File: src/rtl/control_pulsadores_f_i.sv
// Front-panel buttons: 2-FF sync, debounce, up/down auto-repeat,
// saturating Corriente/Frecuencia setpoints and F/I selector.
module control_pulsadores_f_i #(
  parameter int DEB_CYCLES = 500000,
  parameter int REP_DELAY  = 25000000,
  parameter int REP_PERIOD = 5000000,
  parameter int I_MAX      = 31,
  parameter int F_MAX      = 7
) (
  input  logic       clk,
  input  logic       rst,
  input  logic       btn_up,
  input  logic       btn_down,
  input  logic       btn_mode,
  output logic [4:0] Corriente,
  output logic [2:0] Frecuencia,
  output logic       selector_F_I,
  output logic       cambio
);

  localparam int DW  = $clog2(DEB_CYCLES);
  localparam int RMX = (REP_DELAY > REP_PERIOD) ?
                       REP_DELAY : REP_PERIOD;
  localparam int TW  = (RMX > 1) ? $clog2(RMX) : 1;

  typedef enum logic [1:0] {
    IDLE,
    DELAY,
    REPEAT
  } rep_e;

  logic [2:0] w_raw;
  logic [2:0] w_press;
  logic [1:0] w_stb;
  logic [1:0] w_step;

  assign w_raw = {btn_mode, btn_down, btn_up};

  // index 0 = up, 1 = down, 2 = mode
  for (genvar g = 0; g < 3; g++) begin : g_deb
    logic          r_s1;
    logic          r_s2;
    logic          r_stb;
    logic          r_stb_q;
    logic [DW-1:0] r_cnt;

    always_ff @(posedge clk or negedge rst) begin
      if (!rst) begin
        r_s1    <= 1'b0;
        r_s2    <= 1'b0;
        r_stb   <= 1'b0;
        r_stb_q <= 1'b0;
        r_cnt   <= '0;
      end else begin
        r_s1    <= w_raw[g];
        r_s2    <= r_s1;
        r_stb_q <= r_stb;
        if (r_s2 == r_stb) begin
          r_cnt <= '0;
        end else if (r_cnt == DW'(DEB_CYCLES - 1)) begin
          r_stb <= r_s2;
          r_cnt <= '0;
        end else begin
          r_cnt <= r_cnt + DW'(1);
        end
      end
    end

    assign w_press[g] = r_stb & ~r_stb_q;

    if (g < 2) begin : g_lvl
      assign w_stb[g] = r_stb;
    end
  end

  for (genvar g = 0; g < 2; g++) begin : g_rep
    rep_e          r_st;
    rep_e          w_st_nxt;
    logic [TW-1:0] r_tmr;
    logic [TW-1:0] w_tmr_nxt;
    logic          w_dly_end;
    logic          w_per_end;
    logic          w_stp;

    assign w_dly_end = (r_tmr == TW'(REP_DELAY - 1));
    assign w_per_end = (r_tmr == TW'(REP_PERIOD - 1));

    always_ff @(posedge clk or negedge rst) begin
      if (!rst) begin
        r_st  <= IDLE;
        r_tmr <= '0;
      end else begin
        r_st  <= w_st_nxt;
        r_tmr <= w_tmr_nxt;
      end
    end

    always_comb begin
      w_st_nxt  = r_st;
      w_tmr_nxt = '0;
      if (!w_stb[g]) begin
        w_st_nxt = IDLE;
      end else begin
        unique case (r_st)
          IDLE: begin
            if (w_press[g]) w_st_nxt = DELAY;
          end
          DELAY: begin
            if (w_dly_end) w_st_nxt = REPEAT;
            else w_tmr_nxt = r_tmr + TW'(1);
          end
          REPEAT: begin
            if (!w_per_end) w_tmr_nxt = r_tmr + TW'(1);
          end
          default: w_st_nxt = IDLE;
        endcase
      end
    end

    always_comb begin
      w_stp = 1'b0;
      if (w_stb[g]) begin
        unique case (r_st)
          IDLE:    w_stp = w_press[g];
          DELAY:   w_stp = w_dly_end;
          REPEAT:  w_stp = w_per_end;
          default: w_stp = 1'b0;
        endcase
      end
    end

    assign w_step[g] = w_stp;
  end

  logic       w_up;
  logic       w_dn;
  logic       w_upd;
  logic       w_sel_nxt;
  logic [4:0] w_cor_nxt;
  logic [2:0] w_frq_nxt;

  // coincident up/down steps cancel each other
  always_comb begin
    w_up      = w_step[0] & ~w_step[1];
    w_dn      = w_step[1] & ~w_step[0];
    w_cor_nxt = Corriente;
    w_frq_nxt = Frecuencia;
    w_sel_nxt = selector_F_I;
    w_upd     = 1'b0;
    unique case (1'b1)
      (w_up && !selector_F_I &&
       Corriente < 5'(I_MAX)): begin
        w_cor_nxt = Corriente + 5'd1;
        w_upd     = 1'b1;
      end
      (w_dn && !selector_F_I &&
       Corriente != 5'd0): begin
        w_cor_nxt = Corriente - 5'd1;
        w_upd     = 1'b1;
      end
      (w_up && selector_F_I &&
       Frecuencia < 3'(F_MAX)): begin
        w_frq_nxt = Frecuencia + 3'd1;
        w_upd     = 1'b1;
      end
      (w_dn && selector_F_I &&
       Frecuencia != 3'd0): begin
        w_frq_nxt = Frecuencia - 3'd1;
        w_upd     = 1'b1;
      end
      default: ;
    endcase
    if (w_press[2]) begin
      w_sel_nxt = ~selector_F_I;
      w_upd     = 1'b1;
    end
  end

  always_ff @(posedge clk or negedge rst) begin
    if (!rst) begin
      Corriente    <= '0;
      Frecuencia   <= '0;
      selector_F_I <= 1'b0;
      cambio       <= 1'b0;
    end else begin
      Corriente    <= w_cor_nxt;
      Frecuencia   <= w_frq_nxt;
      selector_F_I <= w_sel_nxt;
      cambio       <= w_upd;
    end
  end

endmodule
File: config.mk
export PLATFORM = ihp-sg13g2
export DESIGN_NAME = control_pulsadores_f_i
export DESIGN_NICKNAME = d
export VERILOG_FILES = /design/src/rtl/control_pulsadores_f_i.sv
export SDC_FILE = /design/constraint.sdc
export NUM_CORES = 1
export LEC_CHECK = 0
export ABC_CLOCK_PERIOD_IN_PS = 4400
export BUFFER_PORTS_ARGS = -buffer_cell sg13g2_buf_2
export CORE_MARGIN = 20
export CORE_UTILIZATION = 60
export DETAILED_ROUTE_END_ITERATION = 10
export GPL_ROUTABILITY_DRIVEN = 0
export HOLD_SLACK_MARGIN = 0.06
export PLACE_DENSITY = 0.78
export SYNTH_ARGS = -nofsm -noshare
export SYNTH_HDL_FRONTEND = slang
export SYNTH_SLANG_ARGS = --single-unit
File: constraint.sdc
create_clock -name clk -period 4.4 [get_ports clk]
set_input_delay 1.32 -clock clk [delete_from_list [all_inputs] [get_ports clk]]
set_output_delay 1.32 -clock clk [all_outputs]
set_load 0.05 [all_outputs]
==> results of run 1 <==
-- cell type report --
type / instances / area, um2
clock inverter: 5 / 27.2
multi-input combinational: 471 / 4830
timing repair buffer: 43 / 337
inverter: 28 / 152
sequential: 133 / 6520
fill: 814 / 5700
clock buffer: 49 / 1500
-- cell usage after synthesis, drive strengths merged, types with 5 or more instances --
cell    instances  area share, %
dfrbpq        133             55
nor2          127            7.8
xnor2          57            7.0
xor2           54            6.6
nand2          48            3.0
buf            33            2.6
nand3          33            2.5
inv            28            1.3
nand4          18            1.7
nor3           17            1.5
nor4           16            1.6
nand2b         14            1.1
nor2b          13            1.0
o21ai          13            1.0
and2           12           0.92
and4           10            1.2
a21oi           8           0.61
or2             6           0.46
or4             5           0.63
-- sequential cells by signal, indices dropped and copies added, names as in the netlist --
register	cells
g_deb.r_cnt	57
g_rep.r_tmr	50
Corriente	5
g_rep.r_st	4
Frecuencia	3
g_deb.r_s1	3
g_deb.r_s2	3
g_deb.r_stb	3
g_deb.r_stb_q	3
cambio	1
selector_F_I	1
-- metrics by stage --
step	cells	util [%]	instance area, um2	hold WS [ns]	setup WS [ns]
global placement	675	62.1	11800	0.184	1.97
detailed placement	675	62.1	11800	0.184	1.94
finish	729	70.1	13400	0.191	2.26
global route	729	70.1	13400	0.196	2.14
floorplan	665	-	11800	0.184	2.73
CTS	729	70.1	13400	0.191	2.24
-- cells in the final DEF, fill, tap and decap left out --
cell type    n
or3_2        1
nand4_1     18
xnor2_1     57
buf_2       14
a22oi_1      4
xor2_1      54
or2_1        6
or4_1        4
inv_1       33
a21oi_1      8
buf_8       33
buf_1       29
o21ai_1     13
nor4_1      15
nor3_2       3
a21o_1       3
dfrbpq_1   133
mux2_1       2
nor2b_1     12
a221oi_1     3
nor3_1      14
nor2b_2      1
and3_1       4
nor4_2       1
nor2_1     126
or4_2        1
nor2_2       1
buf_16      16
nand2b_1    14
nand3_1     33
and4_1       9
and2_1      12
nand3b_1     3
nand2_2      1
nand2_1     47
and4_2       1
-- cells by family after synthesis --
| logic type | Yosys count | synth area share, % |
|---|---|---|
| buf+inv | 61 | 3.93 |
| xor+xnor | 111 | 13.6 |
| flops | 133 | 55.2 |
| simple gates | 327 | 24.3 |
| compound gates | 31 | 2.67 |
| mux | 2 | 0.307 |
-- worst min path at each step --
stage	from	to	slack, ns	depth (start not counted)
finish	g_deb[2].r_s1	g_deb[2].r_s2	0.19	0
global route	g_deb[2].r_s1	g_deb[2].r_s2	0.20	0
CTS	g_deb[2].r_s1	g_deb[2].r_s2	0.19	0
detailed placement	g_deb[2].r_s1	g_deb[2].r_s2	0.18	0
global placement	g_deb[2].r_s1	g_deb[2].r_s2	0.18	0
floorplan	g_deb[0].r_s1	g_deb[0].r_s2	0.18	0
-- power groups by stage --
stage               Sequential [mW]  Combinational (mW)  Clock (mW)
floorplan                      1.66             0.00989           0
global placement               1.66              0.0302           0
detailed placement             1.66              0.0317           0
CTS                            1.65              0.0319        1.53
global route                   1.65              0.0353        1.59
finish                         1.65              0.0314        1.52
-- layer usage --
layer	track usage (%)	part of all wire [%]	wire length [um]
Metal3	10.7	41	6970
Metal5	0	0.083	14
Metal4	0	1.6	267
Metal2	19.0	57	9610
==> impl_metrics.csv, run 1 <==
group,metric,value,unit
synthesis,synthFlopType,"dfrbpq_1",
clock_network,numCtsBuffers,49,
synthesis,ys_warn_count,1,
setup_path,worstSetupStartpointType,"flop",
die,start_util,61.9,%
die,die_y,180,um
setup_path,critPathLaunch,"Frecuencia[0]",
pwr,seqPwrFrac,51.6,%
setup_path,crit_buf_inv,1,
synthesis,ys_types,36,
setup_path,crit_chain,"buf_2",
pwr,intPower,2.73,mW
synthesis,yosys_register_bits,133,
status,violations,"fanout limit",
pwr,ir_drop,2.17,mV
sta,fmax,467,MHz
pwr,comb_power_share,1.0,%
layout,area_growth,13.2,%
synthesis,synthCells,665,
sta,fin_crit_sh,48.7,%
synthesis,avgSynthCellArea,17.8,um2
sta,slew_viol_final,0,
layout,n_antenna_cell,0,
sta,fin_worst_skew,0.0190,ns
global_route,grt-ovfl-total,0,
die,ios,15,
route,ant_nets,0,
clock_network,ctsHoldBuffers,0,
route,dr.pass1.iters,4,
global_route,grt_usage,7.20,%
die,fp.dieW,180,um
die,core,19100,um2
synthesis,ys_seq_area_share,55.2,%
die,rows,36,
synthesis,synth_nets,670,
sta,drv_fanout,1,
sta,relSlewSlack,77.8,%
clock_network,ctsRootBufferMaster,"buf_8",
setup_path,r2r-start,"g_rep[1].r_tmr[0]",
clock_network,cts_num_sinks,133,
setup_path,crit_arrival,0.82,ns
setup_path,cp_slowest_cell,"dfrbpq_1",
route,num_vias,4568,
setup_path,regToRegSetupSlack,2.33,ns
die,tap_cells,0,
status,status,"finished, violations left",
setup_path,cp_num_cells,1,
sta,tns,0,ns
clock_network,cts_post_setup_buffers_inserted,0,
synthesis,post_synth_instance_area,11800,um2
clock_network,cts_tree,"done",
die,dieArea,32500,um2
route,drc,0,
layout,nets,731,
pwr,clkPwrFrac,47.4,%
setup_path,critPathCaptureType,"primary output",
route,drtIter0Drc,188,
sta,period_needed,2.14,ns
placed_design,port_buffers,14,
pwr,power.total,3.20,mW
global_route,grt_max_degree,17,
pwr,cellLeakagePower,447,nW
layout,drive_gt1_share,10.0,%
setup_path,worstPathRequired,3.08,ns
global_route,grt_pass1_vias,4722,
clock_network,cts_buffer_depth,3,
pwr,powerDensity,239,nW/um2
setup_path,rr_endpoint,"Corriente[4]",
setup_path,endpoint,"Frecuencia[0]",
sta,tightestPinTransition,0.557,ns
setup_path,cpPeakStageDelay,0.26,ns
hold_path,min_path_type,"flop to flop",
clock_network,clkTransAtPathRegs,0.02,ns
clock_network,htree_levels,5,
sta,hold_viol,0,
setup_path,reg2reg_depth,8,
sta,finalSetupViolCount,0,
setup_path,crit_fanout,8,
sta,grt_setup_unrepaired,"no",
pwr,sw_frac_of_total,14.5,%
setup_path,critPathTopFamily,"flip-flops",
clock_network,clk_latency,0.37,ns
route,wl,16900,um
job,drv_cap,0,
pwr,p_switching,465,uW
placed_design,dp_hpwl,11900,um
clock_network,cts_resized,0,
route,wl_per_cell,23.1,um
route,via_per_inst,6.27,
global_route,grt_pass1_wl,28500,um
setup_path,critical_path_class,"flop to primary output",
global_route,antenna_found_initial,0,
Power figures use the tool's default switching activity.
==> run 2, diff against run 1 <==
Settings changed: ABC_CLOCK_PERIOD_IN_PS 4400 to 1830, CORE_UTILIZATION 60 to 55, PLACE_DENSITY 0.78 to 0.76.
Clock period 4.4 ns to 1.83 ns, I/O delays scaled along.
==> run 2 against run 1 <==
  * The run still ends with fanout limit unresolved
  * Sequential power grew 140%
  * First-iteration DRC count is 30% higher
  * Global-route usage shrank 0.18 points
  * Non-clock buffer count increased by 21
  * Total power is 140% higher
  * Die area rose by 7.0%
  * Clock-buffer cell count unchanged
  * Flip-flop and latch count stayed put
  * Register-to-register slack lost 2.2 ns
  * Via count is 3.0% higher
  * Critical path depth rose by 7
  * Worst setup slack got worse by 2.2 ns
  * Critical path type is now flop to flop
  * Largest cell class unchanged
  * Largest power group unchanged
==> impl_metrics.csv, run 2 (synthesis results as in run 1) <==
group,metric,value,unit
layout,final_common_cell,"dfrbpq_1",
placed_design,place_inst,688,
route,ant_nets,0,
clock_network,cts_tree,"done",
layout,largest-register,"g_deb.r_cnt",
layout,nets,752,
route,wl_per_cell,23.2,um
route,wl,17400,um
sta,slew_viol_final,0,
layout,largest_reg_flops,57,
placed_design,dp_hpwl,12200,um
hold_path,min_path_type,"flop to flop",
sta,setup_ws,0.0952,ns
die,tap_cells,0,
setup_path,crit_top_cell,"and4_1",
placed_design,port_buffers,14,
status,violations,"fanout limit",
die,dieArea,34800,um2
clock_network,ctsHoldBuffers,0,
clock_network,ctsRootBufferMaster,"buf_8",
route,drtIter0Drc,245,
setup_path,cp_slowest_cell,"and4_1",
setup_path,critical_path_class,"flop to flop",
layout,n_antenna_cell,0,
sta,fin_worst_skew,0.0124,ns
sta,fmax,576,MHz
clock_network,numCtsBuffers,49,
job,drv_cap,0,
sta,tightestPinTransition,0.376,ns
pwr,cellLeakagePower,554,nW
global_route,grt_pass1_wl,28600,um
pwr,power.total,7.69,mW
clock_network,cts_buffer_depth,3,
layout,instances_no_fill,750,
sta,period_needed,1.73,ns
layout,fillCellCount,952,
layout,drive_gt1_share,11.3,%
route,via_per_inst,6.28,
sta,drv_fanout,1,
layout,area_growth,15.0,%
sta,hold-worst-slack,0.183,ns
placed_design,post-place-ws,0.0173,ns
sta,finalSetupViolCount,0,
sta,hold_viol,0,
clock_network,htree_levels,5,
setup_path,crit_fanout,6,
setup_path,critPathCaptureType,"flop",
die,ios,15,
die,start_util,56.4,%
sta,fin_crit_sh,94.8,%
layout,largestRegisters,"g_deb.r_cnt (57), g_rep.r_tmr (50), Corriente (5)",
placed_design,dpl-instance-area,11900,um2
route,num_vias,4707,
layout,postLayoutCellArea,13600,um2
global_route,grt-ovfl-total,0,
clock_network,cts_num_sinks,133,
global_route,grt_usage,7.02,%
sta,relSlewSlack,85.0,%
die,rows,38,
status,status,"finished, violations left",
setup_path,crit_arrival,1.98,ns
route,drc,0,
route,dr.pass1.iters,4,
die,die_y,187,um
die,core,21000,um2
pwr,ir_drop,14.9,mV
setup_path,worstSetupStartpointType,"flop",
sta,tns,0,ns
die,fp.dieW,187,um
setup_path,crit_chain,"and4_1 -> and2_1 -> and4_1 -> and3_1 -> and4_1 -> nand4_1 -> xor2_1 -> nor2_1",
clock_network,clk_latency,0.37,ns
setup_path,worstPathRequired,2.08,ns
global_route,grt_max_degree,17,
global_route,antenna_found_initial,0,
pwr,powerDensity,566,nW/um2
layout,fin_util,64.8,%
global_route,grt_pass1_vias,4725,
setup_path,cpPeakStageDelay,0.27,ns
clock_network,clkTransAtPathRegs,0.02,ns
layout,final_cell_mix,"131 x dfrbpq_1, 126 x nor2_1, 57 x xnor2_1",
run 2: cell types whose count changed in the layout (fill, tap and decap cells not counted):
| cell | delta |
|---|---|
| buf_1 | +14 |
| buf_2 | +4 |
| buf_4 | +3 |
| dfrbpq_1 | -2 |
| dfrbpq_2 | +2 |
| nor3_1 | -1 |
| nor3_2 | +1 |
| nor4_1 | -2 |
| nor4_2 | +2 |
run 2: worst paths after layout:
| check | startpoint | endpoint | slack (ns) | depth (start not counted) |
|---|---|---|---|---|
| worst max-delay path | g_deb[2].r_cnt[1] | g_deb[2].r_cnt[16] | 0.1 | 8 |
| worst min-delay path | g_deb[2].r_s1 | g_deb[2].r_s2 | 0.18 | 0 |
| worst max register to register | g_deb[2].r_cnt[1] | g_deb[2].r_cnt[16] | 0.1 | 8 |
| worst min register to register | g_deb[2].r_s1 | g_deb[2].r_s2 | 0.18 | 0 |
| max in group asynchronous | rst | g_rep[0].r_tmr[10] | 0.91 | 3 |
| min in group asynchronous | rst | g_deb[1].r_cnt[11] | 0.44 | 1 |
run 2: worst max-delay path, delay by kind of cell, from the launching register on:
kind	cells	cell delay [ns]
xor gates and xnor gates	1	0.13
DFF	1	0.22
and+or+nand+nor	7	1.28
run 2: cell type report:
type | count | area [um2] | share of cell area (%)
clock buffer | 49 | 1500 | 11.1
clock inverter | 5 | 27.2 | 0.200
inverter | 28 | 152 | 1.12
multi-input combinational | 471 | 4860 | 35.8
sequential | 133 | 6520 | 48.0
timing repair buffer | 64 | 519 | 3.82
run 2: metal layers:
metal,routed length (um),up-vias,track usage (%)
Metal4,311,0,0
Metal5,0,-,0
Metal3,7280,84,10.5
Metal1,-,2460,-
Metal2,9810,2163,18.5
run 2: repair_timing:
action / in CTS / in global routing
hold endpoints to repair: 0 / 0
setup buffers: 0 / 8
pin swaps: 1 / 7
endpoints found under the setup margin: 1 / 10
resized for setup: 0 / 8
run 2: power breakdown:
group | internal, mW | total, mW | switching (mW)
registers | 3.96 | 3.97 | 0.0125
logic | 0.0229 | 0.0807 | 0.0577
clock network | 2.59 | 3.64 | 1.05
total | 6.58 | 7.69 | 1.12
==> run 3, diff against run 2 <==
Settings changed: RECOVER_POWER set to 50.
==> run 3 against run 2 <==
  * The run still ends with fanout limit unresolved
  * Sequential share of layout area up 0.070 points
  * Critical endpoint unchanged
  * Clock power about the same
  * Die area unchanged
  * Sequential power about the same
==> impl_metrics.csv, run 3 (synthesis results as in run 1) <==
group,metric,value,unit
status,status,"finished, violations left",
status,violations,"fanout limit",
layout,largest_reg_flops,57,
global_route,grt_pass1_wl,28600,um
clock_network,cts_buffer_depth,3,
hold_path,holdPathEnd,"g_deb[2].r_s2",
global_route,grt_pass1_vias,4725,
route,via_per_inst,6.28,
placed_design,post-place-ws,0.0173,ns
placed_design,port_buffers,14,
route,num_vias,4710,
setup_path,critPathCaptureType,"flop",
sta,hold-worst-slack,0.183,ns
clock_network,clk_latency,0.37,ns
die,dieArea,34800,um2
setup_path,cp_slowest_cell,"and4_1",
sta,drv_fanout,1,
layout,largest-register,"g_deb.r_cnt",
global_route,grt-ovfl-total,0,
sta,fmax,578,MHz
setup_path,critical_path_class,"flop to flop",
global_route,grt_max_degree,17,
setup_path,crit_arrival,1.98,ns
setup_path,cpPeakStageDelay,0.27,ns
pwr,p_switching,1.12,mW
route,wl,17400,um
die,tap_cells,0,
layout,final_common_cell,"dfrbpq_1",
sta,fin_worst_skew,0.0124,ns
placed_design,dp_hpwl,12200,um
layout,nets,752,
pwr,powerDensity,567,nW/um2
sta,setup_ws,0.0988,ns
setup_path,regToRegSetupSlack,0.1,ns
sta,tightestPinTransition,0.375,ns
pwr,ir_drop,14.9,mV
die,start_util,56.4,%
sta,relSlewSlack,85.0,%
route,dr.pass1.iters,4,
clock_network,clkTransAtPathRegs,0.02,ns
die,rows,38,
setup_path,critPathTopFamily,"simple AND/OR/NAND/NOR gates",
die,die_y,187,um
setup_path,crit_chain,"and4_1 -> and2_1 -> and4_1 -> and3_1 -> and4_1 -> nand4_1 -> xor2_1 -> nor2_1",
setup_path,reg2reg_depth,8,
setup_path,worstPathRequired,2.08,ns
sta,tns,0,ns
clock_network,cts_num_sinks,133,
setup_path,worstSetupStartpointType,"flop",
pwr,seqPwrFrac,51.6,%
setup_path,rr_endpoint,"g_deb[2].r_cnt[16]",
clock_network,htree_levels,5,
hold_path,min_path_type,"flop to flop",
pwr,sw_frac_of_total,14.5,%
hold_path,hp-start,"g_deb[2].r_s1",
layout,drive_gt1_share,10.7,%
pwr,comb_power_share,1.0,%
die,fp.dieW,187,um
clock_network,ctsHoldBuffers,0,
job,drv_cap,0,
route,drc,0,
pwr,intPower,6.57,mW
sta,finalSetupViolCount,0,
setup_path,crit_buf_inv,0,
clock_network,ctsRootBufferMaster,"buf_8",
die,ios,15,
route,drtIter0Drc,240,
global_route,antenna_found_initial,0,
pwr,power.total,7.69,mW
route,wl_per_cell,23.2,um
sta,period_needed,1.73,ns
sta,hold_viol,0,
sta,fin_crit_sh,94.6,%
clock_network,cts_tree,"done",
setup_path,crit_fanout,6,
layout,regArea,6520,um2
layout,area_growth,14.8,%
layout,largestRegisters,"g_deb.r_cnt (57), g_rep.r_tmr (50), Corriente (5)",
hold_path,whs_path_depth,0,
layout,fillCellCount,954,
clock_network,numCtsBuffers,49,
setup_path,crit_top_cell,"and4_1",
pwr,cellLeakagePower,555,nW
die,core,21000,um2
setup_path,r2r-start,"g_deb[2].r_cnt[1]",
route,ant_nets,0,
layout,fin_util,64.7,%
pwr,clkPwrFrac,47.3,%
layout,final_cell_mix,"131 x dfrbpq_1, 126 x nor2_1, 57 x xnor2_1",
sta,slew_viol_final,0,
layout,n_antenna_cell,0,
global_route,grt_usage,7.02,%
layout,multiInputGateArea,4860,um2
## run 3: cell count changes in the layout (fill, tap and decap cells not counted)
cell   previous run  this run
buf_1            43        48
buf_2            18        15
buf_4             3         1
## run 3: area by class of cell
| class | count | share of cell area, % |
|---|---|---|
| Sequential cell | 133 | 48.1 |
| Multi-Input combinational cell | 471 | 35.8 |
| Inverter | 28 | 1.12 |
| Clock buffer | 49 | 11.1 |
| Timing Repair Buffer | 64 | 3.68 |
| Clock inverter | 5 | 0.201 |
## run 3: worst reg2reg max path, stage delays in order (launching register included)
cell,delay (ns)
dfrbpq_1,0.22
and4_1,0.20
and2_1,0.16
and4_1,0.22
and3_1,0.20
and4_1,0.27
nand4_1,0.16
xor2_1,0.13
nor2_1,0.07
## run 3: layer usage
metal / vias up / global-route usage [%] / wire (um)
Metal4: 0 / 0 / 289
Metal5: - / 0 / 0
Metal1: 2459 / - / -
Metal3: 79 / 10.5 / 7270
Metal2: 2172 / 18.5 / 9850
## run 3: stage by stage
stage	instances	instance area (um2)
floorplan	665	11800
finish	750	13600
global route	750	13600
detailed placement	688	11900
global placement	688	11900
CTS	742	13500
## run 3: power groups by stage
stage / Combinational, mW / Clock, mW / Sequential, mW
after floorplan: 0.0237 / 0 / 4.00
after global placement: 0.0784 / 0 / 4.00
after detailed placement: 0.0815 / 0 / 4.00
after CTS: 0.0823 / 3.67 / 3.97
after global routing: 0.0880 / 3.81 / 3.97
final: 0.0783 / 3.64 / 3.97
## run 3: worst max-delay path by stage
| stage | from | end | slack [ns] | cells past startpoint |
|---|---|---|---|---|
| floorplan | g_deb[2].r_cnt[1] | g_deb[2].r_cnt[16] | 0.16 | 11 |
| global placement | g_rep[1].r_tmr[0] | Corriente[4] | 0.06 | 8 |
| detailed placement | g_rep[1].r_tmr[0] | Corriente[4] | 0.02 | 8 |
| CTS | g_rep[1].r_tmr[0] | Corriente[2] | 0.002 | 8 |
| global route | g_rep[1].r_tmr[22] | Corriente[4] | -0.03 | 10 |
| finish | g_deb[2].r_cnt[1] | g_deb[2].r_cnt[16] | 0.1 | 8 |
## run 3: timing repair
item | in CTS | in global routing
gates resized for setup | 0 | 8
setup buffers | 0 | 8
setup endpoints to repair | 1 | 10
pin swaps | 1 | 7
